**src/rtl/rtc_calendar_counter_if.sv**
```systemverilog
// Control, load and status bundle for the RTC calendar counter.
// The master side drives run/load requests; the slave side returns time and date.
interface rtc_calendar_counter_if;
    logic       run;
    logic       set_time;
    logic       set_date;
    logic [4:0] set_hours;
    logic [5:0] set_minutes;
    logic [5:0] set_seconds;
    logic [6:0] set_year;
    logic [3:0] set_month;
    logic [4:0] set_day;
    logic [4:0] hours;
    logic [5:0] minutes;
    logic [5:0] seconds;
    logic [6:0] year;
    logic [3:0] month;
    logic [4:0] day;
    logic       day_wrap;
    logic       load_err;

    modport master (
        output run, set_time, set_date,
        output set_hours, set_minutes, set_seconds,
        output set_year, set_month, set_day,
        input  hours, minutes, seconds,
        input  year, month, day,
        input  day_wrap, load_err
    );

    modport slave (
        input  run, set_time, set_date,
        input  set_hours, set_minutes, set_seconds,
        input  set_year, set_month, set_day,
        output hours, minutes, seconds,
        output year, month, day,
        output day_wrap, load_err
    );
endinterface

```
**src/rtl/rtc_calendar_counter.sv**
```systemverilog
// Time-of-day and calendar counter stepped by clk_1Hz, with validated loads.
// Define RTC_LEAP_YEAR_EN to give February 29 days when year[1:0]==0.
module rtc_calendar_counter #(
    parameter int unsigned RST_HOUR  = 0,
    parameter int unsigned RST_MIN   = 0,
    parameter int unsigned RST_SEC   = 0,
    parameter int unsigned RST_YEAR  = 24,
    parameter int unsigned RST_MONTH = 1,
    parameter int unsigned RST_DAY   = 1
) (
    input  logic                   clk_1Hz,
    input  logic                   rst,
    rtc_calendar_counter_if.slave  bus
);

    logic [4:0] hours_q, hours_d;
    logic [5:0] minutes_q, minutes_d;
    logic [5:0] seconds_q, seconds_d;
    logic [6:0] year_q, year_d;
    logic [3:0] month_q, month_d;
    logic [4:0] day_q, day_d;
    logic       wrap_q, wrap_d;
    logic       err_q, err_d;

    logic       leap_cur, leap_set;
    logic [4:0] cur_len, set_len;
    logic       time_valid, date_valid;
    logic       t_ok, d_ok;
    logic       sec_end, min_end, hr_end;
    logic       day_carry;

    function automatic logic [4:0] month_len(input logic [3:0] mo, input logic leap);
        logic [4:0] len;
        case (mo)
            4'd2:                       len = leap ? 5'd29 : 5'd28;
            4'd4, 4'd6, 4'd9, 4'd11:    len = 5'd30;
            default:                    len = 5'd31;
        endcase
        return len;
    endfunction

`ifdef RTC_LEAP_YEAR_EN
    assign leap_cur = (year_q[1:0] == 2'b00);
    assign leap_set = (bus.set_year[1:0] == 2'b00);
`else
    assign leap_cur = 1'b0;
    assign leap_set = 1'b0;
`endif

    assign cur_len = month_len(month_q, leap_cur);
    assign set_len = month_len(bus.set_month, leap_set);

    assign time_valid = (bus.set_hours <= 5'd23) &&
                        (bus.set_minutes <= 6'd59) &&
                        (bus.set_seconds <= 6'd59);

    assign date_valid = (bus.set_year <= 7'd99) &&
                        (bus.set_month >= 4'd1) && (bus.set_month <= 4'd12) &&
                        (bus.set_day >= 5'd1) && (bus.set_day <= set_len);

    assign t_ok = bus.set_time && time_valid;
    assign d_ok = bus.set_date && date_valid;

    assign sec_end = (seconds_q == 6'd59);
    assign min_end = (minutes_q == 6'd59);
    assign hr_end  = (hours_q == 5'd23);

    // A valid time load freezes the date, so it also suppresses the day carry.
    assign day_carry = bus.run && !t_ok && sec_end && min_end && hr_end;

    always_comb begin
        hours_d   = hours_q;
        minutes_d = minutes_q;
        seconds_d = seconds_q;
        year_d    = year_q;
        month_d   = month_q;
        day_d     = day_q;
        wrap_d    = day_carry;
        err_d     = (bus.set_time && !time_valid) ||
                    (bus.set_date && !date_valid);

        if (t_ok) begin
            hours_d   = bus.set_hours;
            minutes_d = bus.set_minutes;
            seconds_d = bus.set_seconds;
        end else if (bus.run) begin
            if (sec_end) begin
                seconds_d = 6'd0;
                if (min_end) begin
                    minutes_d = 6'd0;
                    hours_d   = hr_end ? 5'd0 : hours_q + 5'd1;
                end else begin
                    minutes_d = minutes_q + 6'd1;
                end
            end else begin
                seconds_d = seconds_q + 6'd1;
            end
        end

        // A loaded date wins over any carry out of the time chain.
        if (d_ok) begin
            year_d  = bus.set_year;
            month_d = bus.set_month;
            day_d   = bus.set_day;
        end else if (day_carry) begin
            if (day_q >= cur_len) begin
                day_d = 5'd1;
                if (month_q >= 4'd12) begin
                    month_d = 4'd1;
                    year_d  = (year_q >= 7'd99) ? 7'd0 : year_q + 7'd1;
                end else begin
                    month_d = month_q + 4'd1;
                end
            end else begin
                day_d = day_q + 5'd1;
            end
        end
    end

    always_ff @(posedge clk_1Hz or posedge rst) begin
        if (rst) begin
            hours_q   <= 5'(RST_HOUR);
            minutes_q <= 6'(RST_MIN);
            seconds_q <= 6'(RST_SEC);
            year_q    <= 7'(RST_YEAR);
            month_q   <= 4'(RST_MONTH);
            day_q     <= 5'(RST_DAY);
            wrap_q    <= 1'b0;
            err_q     <= 1'b0;
        end else begin
            hours_q   <= hours_d;
            minutes_q <= minutes_d;
            seconds_q <= seconds_d;
            year_q    <= year_d;
            month_q   <= month_d;
            day_q     <= day_d;
            wrap_q    <= wrap_d;
            err_q     <= err_d;
        end
    end

    assign bus.hours    = hours_q;
    assign bus.minutes  = minutes_q;
    assign bus.seconds  = seconds_q;
    assign bus.year     = year_q;
    assign bus.month    = month_q;
    assign bus.day      = day_q;
    assign bus.day_wrap = wrap_q;
    assign bus.load_err = err_q;

endmodule

```
**src/flat_wrapper.sv**
```systemverilog
// flat-port wrapper written by rule: the top's interface ports become plain ports
module rtc_calendar_counter_flat 
#(
    parameter int unsigned RST_HOUR  = 0,
    parameter int unsigned RST_MIN   = 0,
    parameter int unsigned RST_SEC   = 0,
    parameter int unsigned RST_YEAR  = 24,
    parameter int unsigned RST_MONTH = 1,
    parameter int unsigned RST_DAY   = 1
)
  (clk_1Hz, rst, bus_run, bus_set_time, bus_set_date, bus_set_hours, bus_set_minutes, bus_set_seconds, bus_set_year, bus_set_month, bus_set_day, bus_hours, bus_minutes, bus_seconds, bus_year, bus_month, bus_day, bus_day_wrap, bus_load_err);
  rtc_calendar_counter_if bus_i ();
  input  logic clk_1Hz;
  input  logic rst;
  input wire logic [$bits(bus_i.run)-1:0] bus_run;
  input wire logic [$bits(bus_i.set_time)-1:0] bus_set_time;
  input wire logic [$bits(bus_i.set_date)-1:0] bus_set_date;
  input wire logic [$bits(bus_i.set_hours)-1:0] bus_set_hours;
  input wire logic [$bits(bus_i.set_minutes)-1:0] bus_set_minutes;
  input wire logic [$bits(bus_i.set_seconds)-1:0] bus_set_seconds;
  input wire logic [$bits(bus_i.set_year)-1:0] bus_set_year;
  input wire logic [$bits(bus_i.set_month)-1:0] bus_set_month;
  input wire logic [$bits(bus_i.set_day)-1:0] bus_set_day;
  output wire logic [$bits(bus_i.hours)-1:0] bus_hours;
  output wire logic [$bits(bus_i.minutes)-1:0] bus_minutes;
  output wire logic [$bits(bus_i.seconds)-1:0] bus_seconds;
  output wire logic [$bits(bus_i.year)-1:0] bus_year;
  output wire logic [$bits(bus_i.month)-1:0] bus_month;
  output wire logic [$bits(bus_i.day)-1:0] bus_day;
  output wire logic [$bits(bus_i.day_wrap)-1:0] bus_day_wrap;
  output wire logic [$bits(bus_i.load_err)-1:0] bus_load_err;
  assign bus_i.run = bus_run;
  assign bus_i.set_time = bus_set_time;
  assign bus_i.set_date = bus_set_date;
  assign bus_i.set_hours = bus_set_hours;
  assign bus_i.set_minutes = bus_set_minutes;
  assign bus_i.set_seconds = bus_set_seconds;
  assign bus_i.set_year = bus_set_year;
  assign bus_i.set_month = bus_set_month;
  assign bus_i.set_day = bus_set_day;
  assign bus_hours = bus_i.hours;
  assign bus_minutes = bus_i.minutes;
  assign bus_seconds = bus_i.seconds;
  assign bus_year = bus_i.year;
  assign bus_month = bus_i.month;
  assign bus_day = bus_i.day;
  assign bus_day_wrap = bus_i.day_wrap;
  assign bus_load_err = bus_i.load_err;
  rtc_calendar_counter #(.RST_HOUR(RST_HOUR), .RST_MIN(RST_MIN), .RST_SEC(RST_SEC), .RST_YEAR(RST_YEAR), .RST_MONTH(RST_MONTH), .RST_DAY(RST_DAY)) u_core (.clk_1Hz(clk_1Hz), .rst(rst), .bus(bus_i));
endmodule
```
**config.mk**
```make
export PLATFORM = asap7
export DESIGN_NAME = rtc_calendar_counter_flat
export DESIGN_NICKNAME = d
export VERILOG_FILES = /design/src/rtl/rtc_calendar_counter_if.sv /design/src/rtl/rtc_calendar_counter.sv /design/src/flat_wrapper.sv
export SDC_FILE = /design/constraint.sdc
export NUM_CORES = 1
export LEC_CHECK = 0
export ABC_AREA = 1
export BUFFER_PORTS_ARGS = -buffer_cell BUFx2_ASAP7_75t_R
export CORE_MARGIN = 2
export CORE_UTILIZATION = 51
export CORNER = BC
export DETAILED_ROUTE_END_ITERATION = 10
export PLACE_DENSITY = 0.89
export RECOVER_POWER = 50
export SLEW_MARGIN = 10
export SYNTH_ARGS = -nofsm -noshare
export SYNTH_HDL_FRONTEND = slang
export SYNTH_SLANG_ARGS = --single-unit
```
**constraint.sdc**
```tcl
# times in ps, capacitances in fF
create_clock -name clk_1Hz -period 190 [get_ports clk_1Hz]
set_input_delay 28.5 -clock clk_1Hz [delete_from_list [all_inputs] [get_ports clk_1Hz]]
set_output_delay 28.5 -clock clk_1Hz [all_outputs]
set_load 2 [all_outputs]
```
==> flow_summary_export.csv, run 1 <==
group,metric,value,unit
status,outcome,"finished with violations",
status,violations,"negative setup slack",
routing,drtAntennaViolNets,0,
synth,avgSynthCellArea,0.119,um^2
clock_network,cts_sinks,35,
placement,hpwlAfterDp,881,um
die,rows,33,
setup_path,worst_setup_path_start_kind,"flip-flop",
setup_path,path_class,"reg2reg",
setup_path,rrSetupSlack,-8,ps
clock_network,clk_latency,38,ps
finish,diodes,0,
synth,syn-cell-area,43.8,um^2
synth,synth-seq-cells,35,
setup_path,cp_max_fo,7,
sta,drv_slew,0,
grt,grt_use_total,0.0729,
finish,final_net_count,604,
finish,fin_cells,631,
die,die_w,13.3,um
routing,drc_errors,0,
clock_network,path_clk_slew,23,ps
power_and_ir_drop,switching_share,0.442,
setup_path,critPathCaptureType,"flip-flop",
synth,synth_area_leaders,"DFFASRHQNx1 (30%), NAND2x1 (14%), NOR2x1 (11%)",
routing,vias_per_cell,5.92,
setup_path,cp.required,215,ps
clock_network,root_buffer,"BUFx2",
routing,wl,1030,um
sta,setup_viol,21,
setup_path,rr_startpoint,"u_core.bus.hours[1]",
power_and_ir_drop,pwr-share-comb,0.672,
power_and_ir_drop,leakage,0.0354,uW
finish,register_area,13.3,um^2
clock_network,cts_tree,"done",
clock_network,cts_max_path_buffers,2,
sta,finalCritPeriodShare,1.04,
sta,fin_crit,198,ps
finish,drive_above_1_share,0.409,
setup_path,r2r_end,"u_core.bus.year[4]",
power_and_ir_drop,pwr_density_cell,30800,mW/mm^2
sta,max_clock_freq,5060,MHz
sta,hold_violations,0,
placement,dp_cells,615,
clock_network,h-tree-depth,2,
routing,dr.max_layer_used,"M5",
setup_path,arrival,222,ps
finish,area_delta_synth_final,40.2,%
sta,finClkSkew,3.60,ps
sta,finalSetupTns,-88.0,ps
die,ios,73,
routing,m4_length,116,um
grt,grt_max_degree,20,
synth,syn_inst,367,
power_and_ir_drop,ir_drop,9.38,mV
placement,port_buffers,72,
synth,synth.distinct_cells,31,
placement,dp_slack,-11.3,ps
clock_network,numCtsBuffers,5,
routing,drt_first_pass_iters,3,
die,dieArea,176,um^2
synth,yosysWarnings,1,
setup_path,startpoint,"u_core.bus.hours[1]",
placement,place.gp.congestion,0.591,
flow_run,maxCapViolCount,0,
routing,first_iter_violations,63,
finish,final_core_util,0.751,
sta,slew_headroom,0.717,
hold_path,hold_class,"in2reg",
synth,synth_largest_area_cell,"DFFASRHQNx1",
routing,route.m3.wl,524,um
sta,worst_slack,-7.76,ps
sta,worstMarginPinSlew,90.5,ps
die,die_h,13.3,um
grt,grt_pass1_vias,3735,
routing,drt-m2-wl,356,um
grt,grt_pass1_wl,1720,um
synth,yosys.area.top_type_share,0.303,
setup_path,worstSetupEndpoint,"u_core.bus.year[4]",
power_and_ir_drop,intPower,1060,uW
finish,fillers,422,
power_and_ir_drop,p_clk_frac,0.068,
routing,wl_per_cell,1.64,um
die,core_area,81.8,um^2
routing,vias,3734,
synth,synth_seq_area_share,0.303,
finish,multi_input_area,27.4,um^2
clock_network,hold_buffers,0,
die,start_util,0.536,
setup_path,r2r_cells,8,
grt,grt.overflow.total,0,
sta,rsz0062_at_grt,"yes",
power_and_ir_drop,p_seq_frac,0.260,
power_and_ir_drop,power.switching,838,uW
final cells by class:
| class | instances | share of cell area |
|---|---|---|
| Tap cell | 66 | 0.0313 |
| Clock buffer | 6 | 0.00712 |
| Multi-Input combinational cell | 264 | 0.446 |
| Inverter | 60 | 0.0465 |
| Timing Repair Buffer | 165 | 0.229 |
| Tie cell | 35 | 0.0249 |
| Sequential cell | 35 | 0.216 |
worst min path at each step:
stage                       startpoint                    end  slack, ps  cells past startpoint
floorplan           bus_set_seconds[3]  u_core.bus.seconds[3]         29                      2
global placement     u_core.bus.day[2]      u_core.bus.day[2]         39                      1
detailed placement   u_core.bus.day[2]      u_core.bus.day[2]         40                      1
CTS                 bus_set_seconds[1]  u_core.bus.seconds[1]          2                      3
global route        bus_set_seconds[1]  u_core.bus.seconds[1]        0.5                      3
finish              bus_set_seconds[1]  u_core.bus.seconds[1]          3                      3
flip-flops by register name, indices dropped and copies added, names as in the netlist:
register	count
u_core.bus.day	5
u_core.bus.day_wrap	1
u_core.bus.hours	5
u_core.bus.load_err	1
u_core.bus.minutes	6
u_core.bus.month	4
u_core.bus.seconds	6
u_core.bus.year	7
power by group through the flow:
| stage | sequential (uW) | clock [uW] | combinational (uW) |
|---|---|---|---|
| 3_3_place_gp | 500 | 0 | 1220 |
| 4_1_cts | 493 | 131 | 1270 |
| 5_1_grt | 501 | 140 | 1330 |
| 6_report | 493 | 130 | 1270 |
| 2_1_floorplan | 514 | 0 | 833 |
| 3_5_place_dp | 504 | 0 | 1240 |
through the flow:
stage | hold slack [ps] | cell area [um^2] | power [uW]
after floorplan | 29.4 | 45.5 | 1350
after global placement | 39.4 | 59.8 | 1720
after detailed placement | 39.7 | 59.8 | 1740
after CTS | 1.71 | 61.4 | 1900
after global routing | 0.544 | 61.5 | 1970
final | 2.57 | 61.5 | 1890
cell usage after synthesis:
cell and count:
NAND3x1 5, OAI21x1 26, BUFx6f 1, NAND2x2 6
AND4x1 1, TIEHIx1 1, AND3x1 19, AO22x1 1
NOR3x2 1, NOR3x1 1, NAND2x1 71, AOI22x1 6
OA211x2 2, AO21x1 16, XOR2x2 9, AOI21x1 16
INVx1 53, OA22x2 1, OAI22x1 1, NAND3x2 1
BUFx3 4, INVx2 6, NOR2x2 2, INVx3 1
BUFx2 3, DFFASRHQNx1 35, AO221x1 1, AOI221x1 1
OA21x2 8, NOR2x1 56, AND2x2 12
metal layers:
| metal | up-vias | global-route usage |
|---|---|---|
| M7 | - | 0 |
| M6 | 0 | 0 |
| M5 | 0 | 0.0187 |
| M4 | 36 | 0.0294 |
| M3 | 206 | 0.156 |
| M2 | 1977 | 0.148 |
| M1 | 1515 | - |
placed cells by master (no fill, tap or decap), drive strengths merged:
cell type  netlist  layout
AOI21           16      16
AOI22            6       6
NAND2           77      78
NOR2            58      58
NAND3            6       6
AO221            1       1
OAI22            1       1
OAI21           26      26
AOI221           1       1
AND2            12      12
DFFASRHQN       35      35
OA22             1       1
AND4             1       1
BUF              8     171
OA211            2       2
INV             60      60
OA21             8       8
AO21            16      16
XOR2             9       9
TIEHI            1      35
NOR3             2       2
AND3            19      19
AO22             1       1
critical path: stages (launching register included):
cell         delay (ps)
DFFASRHQNx1          48
NOR2x1               18
NAND3x1              17
NOR3x1               16
NAND3x1              18
OAI21x1              18
NAND2x2              25
NOR2x1               13
NOR2x1                9
kinds of logic (layout without fill, tap and decap cells):
logic type / after synthesis / after routing / share of synthesized area
AOI/OAI and AO/OA: 79 / 79 / 0.205
DFF: 35 / 35 / 0.303
and+or+nand+nor: 175 / 176 / 0.379
buffers and inverters: 68 / 231 / 0.0788
other: 1 / 35 / 0.000998
xor gates and xnor gates: 9 / 9 / 0.0329
timing repair:
action	in CTS	in global routing
endpoints found under the setup margin	22	26
pin swaps	8	10
setup buffers	9	0
gates cloned	1	0
gates resized for setup	5	4
(Power assumes the default switching activity.)
==> run 2: changes to the inputs <==
- ABC_AREA: 1 -> unset
- CORE_UTILIZATION: 51 -> 50
==> run 2 against run 1 <==
The run still ends with negative setup slack unresolved; area after synthesis decreased by 12%; non-clock buffer count increased by 3; die area decreased by 7.0%; via count increased by 3.7%; count of clock-buffer cells in the layout increased by 1; critical endpoint is now u_core.bus.year[3].
==> flow_summary_export.csv, run 2 <==
group,metric,value,unit
status,outcome,"finished with violations",
status,violations,"negative setup slack",
placement,placed_area,54.0,um^2
finish,fillers,345,
clock_network,cts_sinks,35,
setup_path,critPathTopFamily,"simple AND/OR/NAND/NOR gates",
routing,vias,3873,
synth,synth_flop_cell,"DFFASRHQNx1",
finish,final_cell_mix,"BUFx2 (87), BUFx3 (81), INVx1 (43), DFFASRHQNx1 (35), TIEHIx1 (35)",
power_and_ir_drop,total_power,1220,uW
setup_path,path_class,"reg2reg",
finish,area_delta_synth_final,45.6,%
grt,grt.overflow.total,0,
die,ios,73,
synth,synth_seq_area_share,0.343,
die,rows,31,
hold_path,hold_class,"in2reg",
finish,diodes,0,
clock_network,h-tree-depth,2,
die,die_w,12.8,um
grt,grt_max_degree,20,
routing,drc_errors,0,
synth,synth_compound_gate_area_share,0.265,
routing,drtAntennaViolNets,0,
placement,hpwlAfterDp,888,um
synth,synth_xor_area_frac,0.0207,
finish,drive_above_1_share,0.539,
routing,wl_per_cell,1.99,um
synth,syn-cell-area,38.7,um^2
clock_network,path_clk_slew,26,ps
synth,synth_common_cells,"INVx1 (45), DFFASRHQNx1 (35), AO21x1 (21), AND3x1 (20), OA21x2 (20)",
power_and_ir_drop,ir_drop,5.02,mV
routing,drt_first_pass_iters,2,
finish,final_net_count,540,
setup_path,max_stage_delay,47,ps
clock_network,numCtsBuffers,5,
finish,largest_reg_flops,7,
grt,grt_pass1_vias,3654,
routing,vias_per_cell,6.85,
synth,avgSynthCellArea,0.127,um^2
routing,wl,1130,um
clock_network,cts_max_path_buffers,2,
synth,synthArstFlopShare,1.00,
sta,max_clock_freq,4950,MHz
sta,finClkSkew,3.57,ps
setup_path,crit_top_cell,"AND5x2",
clock_network,root_buffer,"BUFx2",
setup_path,cp_max_fo,4,
synth,synth.distinct_cells,38,
setup_path,worst_setup_path_start_kind,"flip-flop",
routing,first_iter_violations,123,
sta,slew_headroom,0.755,
die,core_area,72.8,um^2
clock_network,clk_latency,40,ps
synth,synth_area_leaders,"DFFASRHQNx1 (34%), OA21x2 (5.3%), INVx1 (5.1%)",
synth,yosysWarnings,1,
setup_path,arrival,229,ps
synth,synthAdderAreaFrac,0,
die,dieArea,164,um^2
placement,place.gp.congestion,0.618,
flow_run,maxCapViolCount,0,
synth,synth_comb_area_leader,"simple AND/OR/NAND/NOR gates",
synth,yosys.area.top_type_share,0.343,
synth,synth-seq-cells,35,
synth,syn_inst,304,
setup_path,cp_slowest_cell,"DFFASRHQNx1",
synth,synth_largest_area_cell,"DFFASRHQNx1",
setup_path,critPathCaptureType,"flip-flop",
synth,synthSimpleGateAreaFrac,0.285,
sta,setup_viol,17,
power_and_ir_drop,leakage,0.0327,uW
finish,mostFrequentLayoutCell,"BUFx2",
synth,yosysMostFrequentCell,"INVx1",
sta,finalCritPeriodShare,1.06,
sta,worstMarginPinSlew,78.5,ps
clock_network,cts_tree,"done",
sta,worst_slack,-12.0,ps
power_and_ir_drop,pwr_density_cell,21700,mW/mm^2
setup_path,cp.required,217,ps
placement,port_buffers,72,
die,start_util,0.532,
finish,final_cell_area,56.3,um^2
grt,grt_pass1_wl,1740,um
sta,drv_slew,0,
sta,fin_crit,202,ps
die,die_h,12.8,um
grt,grt_use_total,0.0811,
setup_path,crit_buf_inv,1,
sta,hold_violations,0,
setup_path,crit_chain,"INVx1 -> AND5x2 -> OA211x2 -> AND5x2 -> AND3x1 -> AO221x2",
sta,rsz0062_at_grt,"yes",
run 2: cell count changes in the layout (fill, tap and decap cells not counted), sizes merged, moves of 6 or more:
cell and change:
OA211 +13, OR2 +7, NAND2 -64, AO22 +6, OAI21 -19, NOR2 -40, AOI21 -13, AND4 +9
INV -12, NAND3 -6, XOR2 -9, OR3 +18, AO32 +6, OA21 +12
run 2: worst reg2reg max path, delay by kind of cell (launching register included):
| kind | cells | stage delay, ps |
|---|---|---|
| buffers and inverters | 1 | 13 |
| AND/OR/NAND/NOR | 3 | 82 |
| AO/OA/AOI/OAI | 2 | 47 |
| flip-flops | 1 | 47 |
run 2: final cells by class:
class,count,area (um^2),area share
Inverter,47,2.11,0.0375
Clock inverter,1,0.0729,0.00129
Timing Repair Buffer,168,13.8,0.245
Clock buffer,7,0.773,0.0137
Sequential cell,35,13.3,0.236
Tap cell,62,1.81,0.0321
Multi-Input combinational cell,210,23.0,0.408
Tie cell,35,1.53,0.0272
run 2: worst paths after layout:
check / startpoint / end / slack (ps) / cells after the start
hold reg to reg: u_core.bus.hours[4] / u_core.bus.hours[4] / 53 / 2
min in group asynchronous: rst / u_core.bus.load_err / 2 / 2
setup / recovery: u_core.bus.minutes[5] / u_core.bus.year[3] / -12 / 6
max in group asynchronous: rst / u_core.bus.day[1] / 129 / 3
hold / removal: bus_set_date / u_core.bus.load_err / 0.9 / 2
setup reg to reg: u_core.bus.minutes[5] / u_core.bus.year[3] / -12 / 6
run 2: what timing repair did:
action                                  in CTS  in global routing
hold buffers                                 3                  2
endpoints found under the hold margin        3                  2
gates resized for setup                      5                  3
setup buffers                                6                  3
pin swaps                                    5                 10
endpoints found under the setup margin      18                 20
run 2: cell families (layout without fill, tap and decap cells):
| group | after synthesis | count (layout) |
|---|---|---|
| simple gates | 116 | 116 |
| compound gates | 89 | 89 |
| buf+inv | 58 | 223 |
| flops | 35 | 35 |
| xor+xnor | 5 | 5 |
| other cells | 1 | 35 |
run 2: metal layers:
metal | wire length (um) | GRT usage
M7 | 0 | 0
M6 | 0 | 0
M5 | 66 | 0.0319
M4 | 139 | 0.0256
M3 | 571 | 0.175
M2 | 349 | 0.161
run 2: power breakdown:
group          internal, uW  switching [uW]
sequential              309            44.5
clock                  97.3            98.4
combinational           362             309
total                   769             452
run 2: stage by stage:
step | std cells | setup TNS [ps] | hold slack, ps | utilization | setup WS (ps)
after floorplan | 338 | -158 | 30.3 | - | -17.3
after global placement | 543 | -197 | 43.4 | 0.742 | -15.8
after detailed placement | 543 | -248 | 43.6 | 0.742 | -19.9
after CTS | 560 | -104 | 0.0401 | 0.768 | -10.4
after global routing | 565 | -198 | -0.671 | 0.774 | -15.2
final | 565 | -121 | 0.891 | 0.774 | -12.0
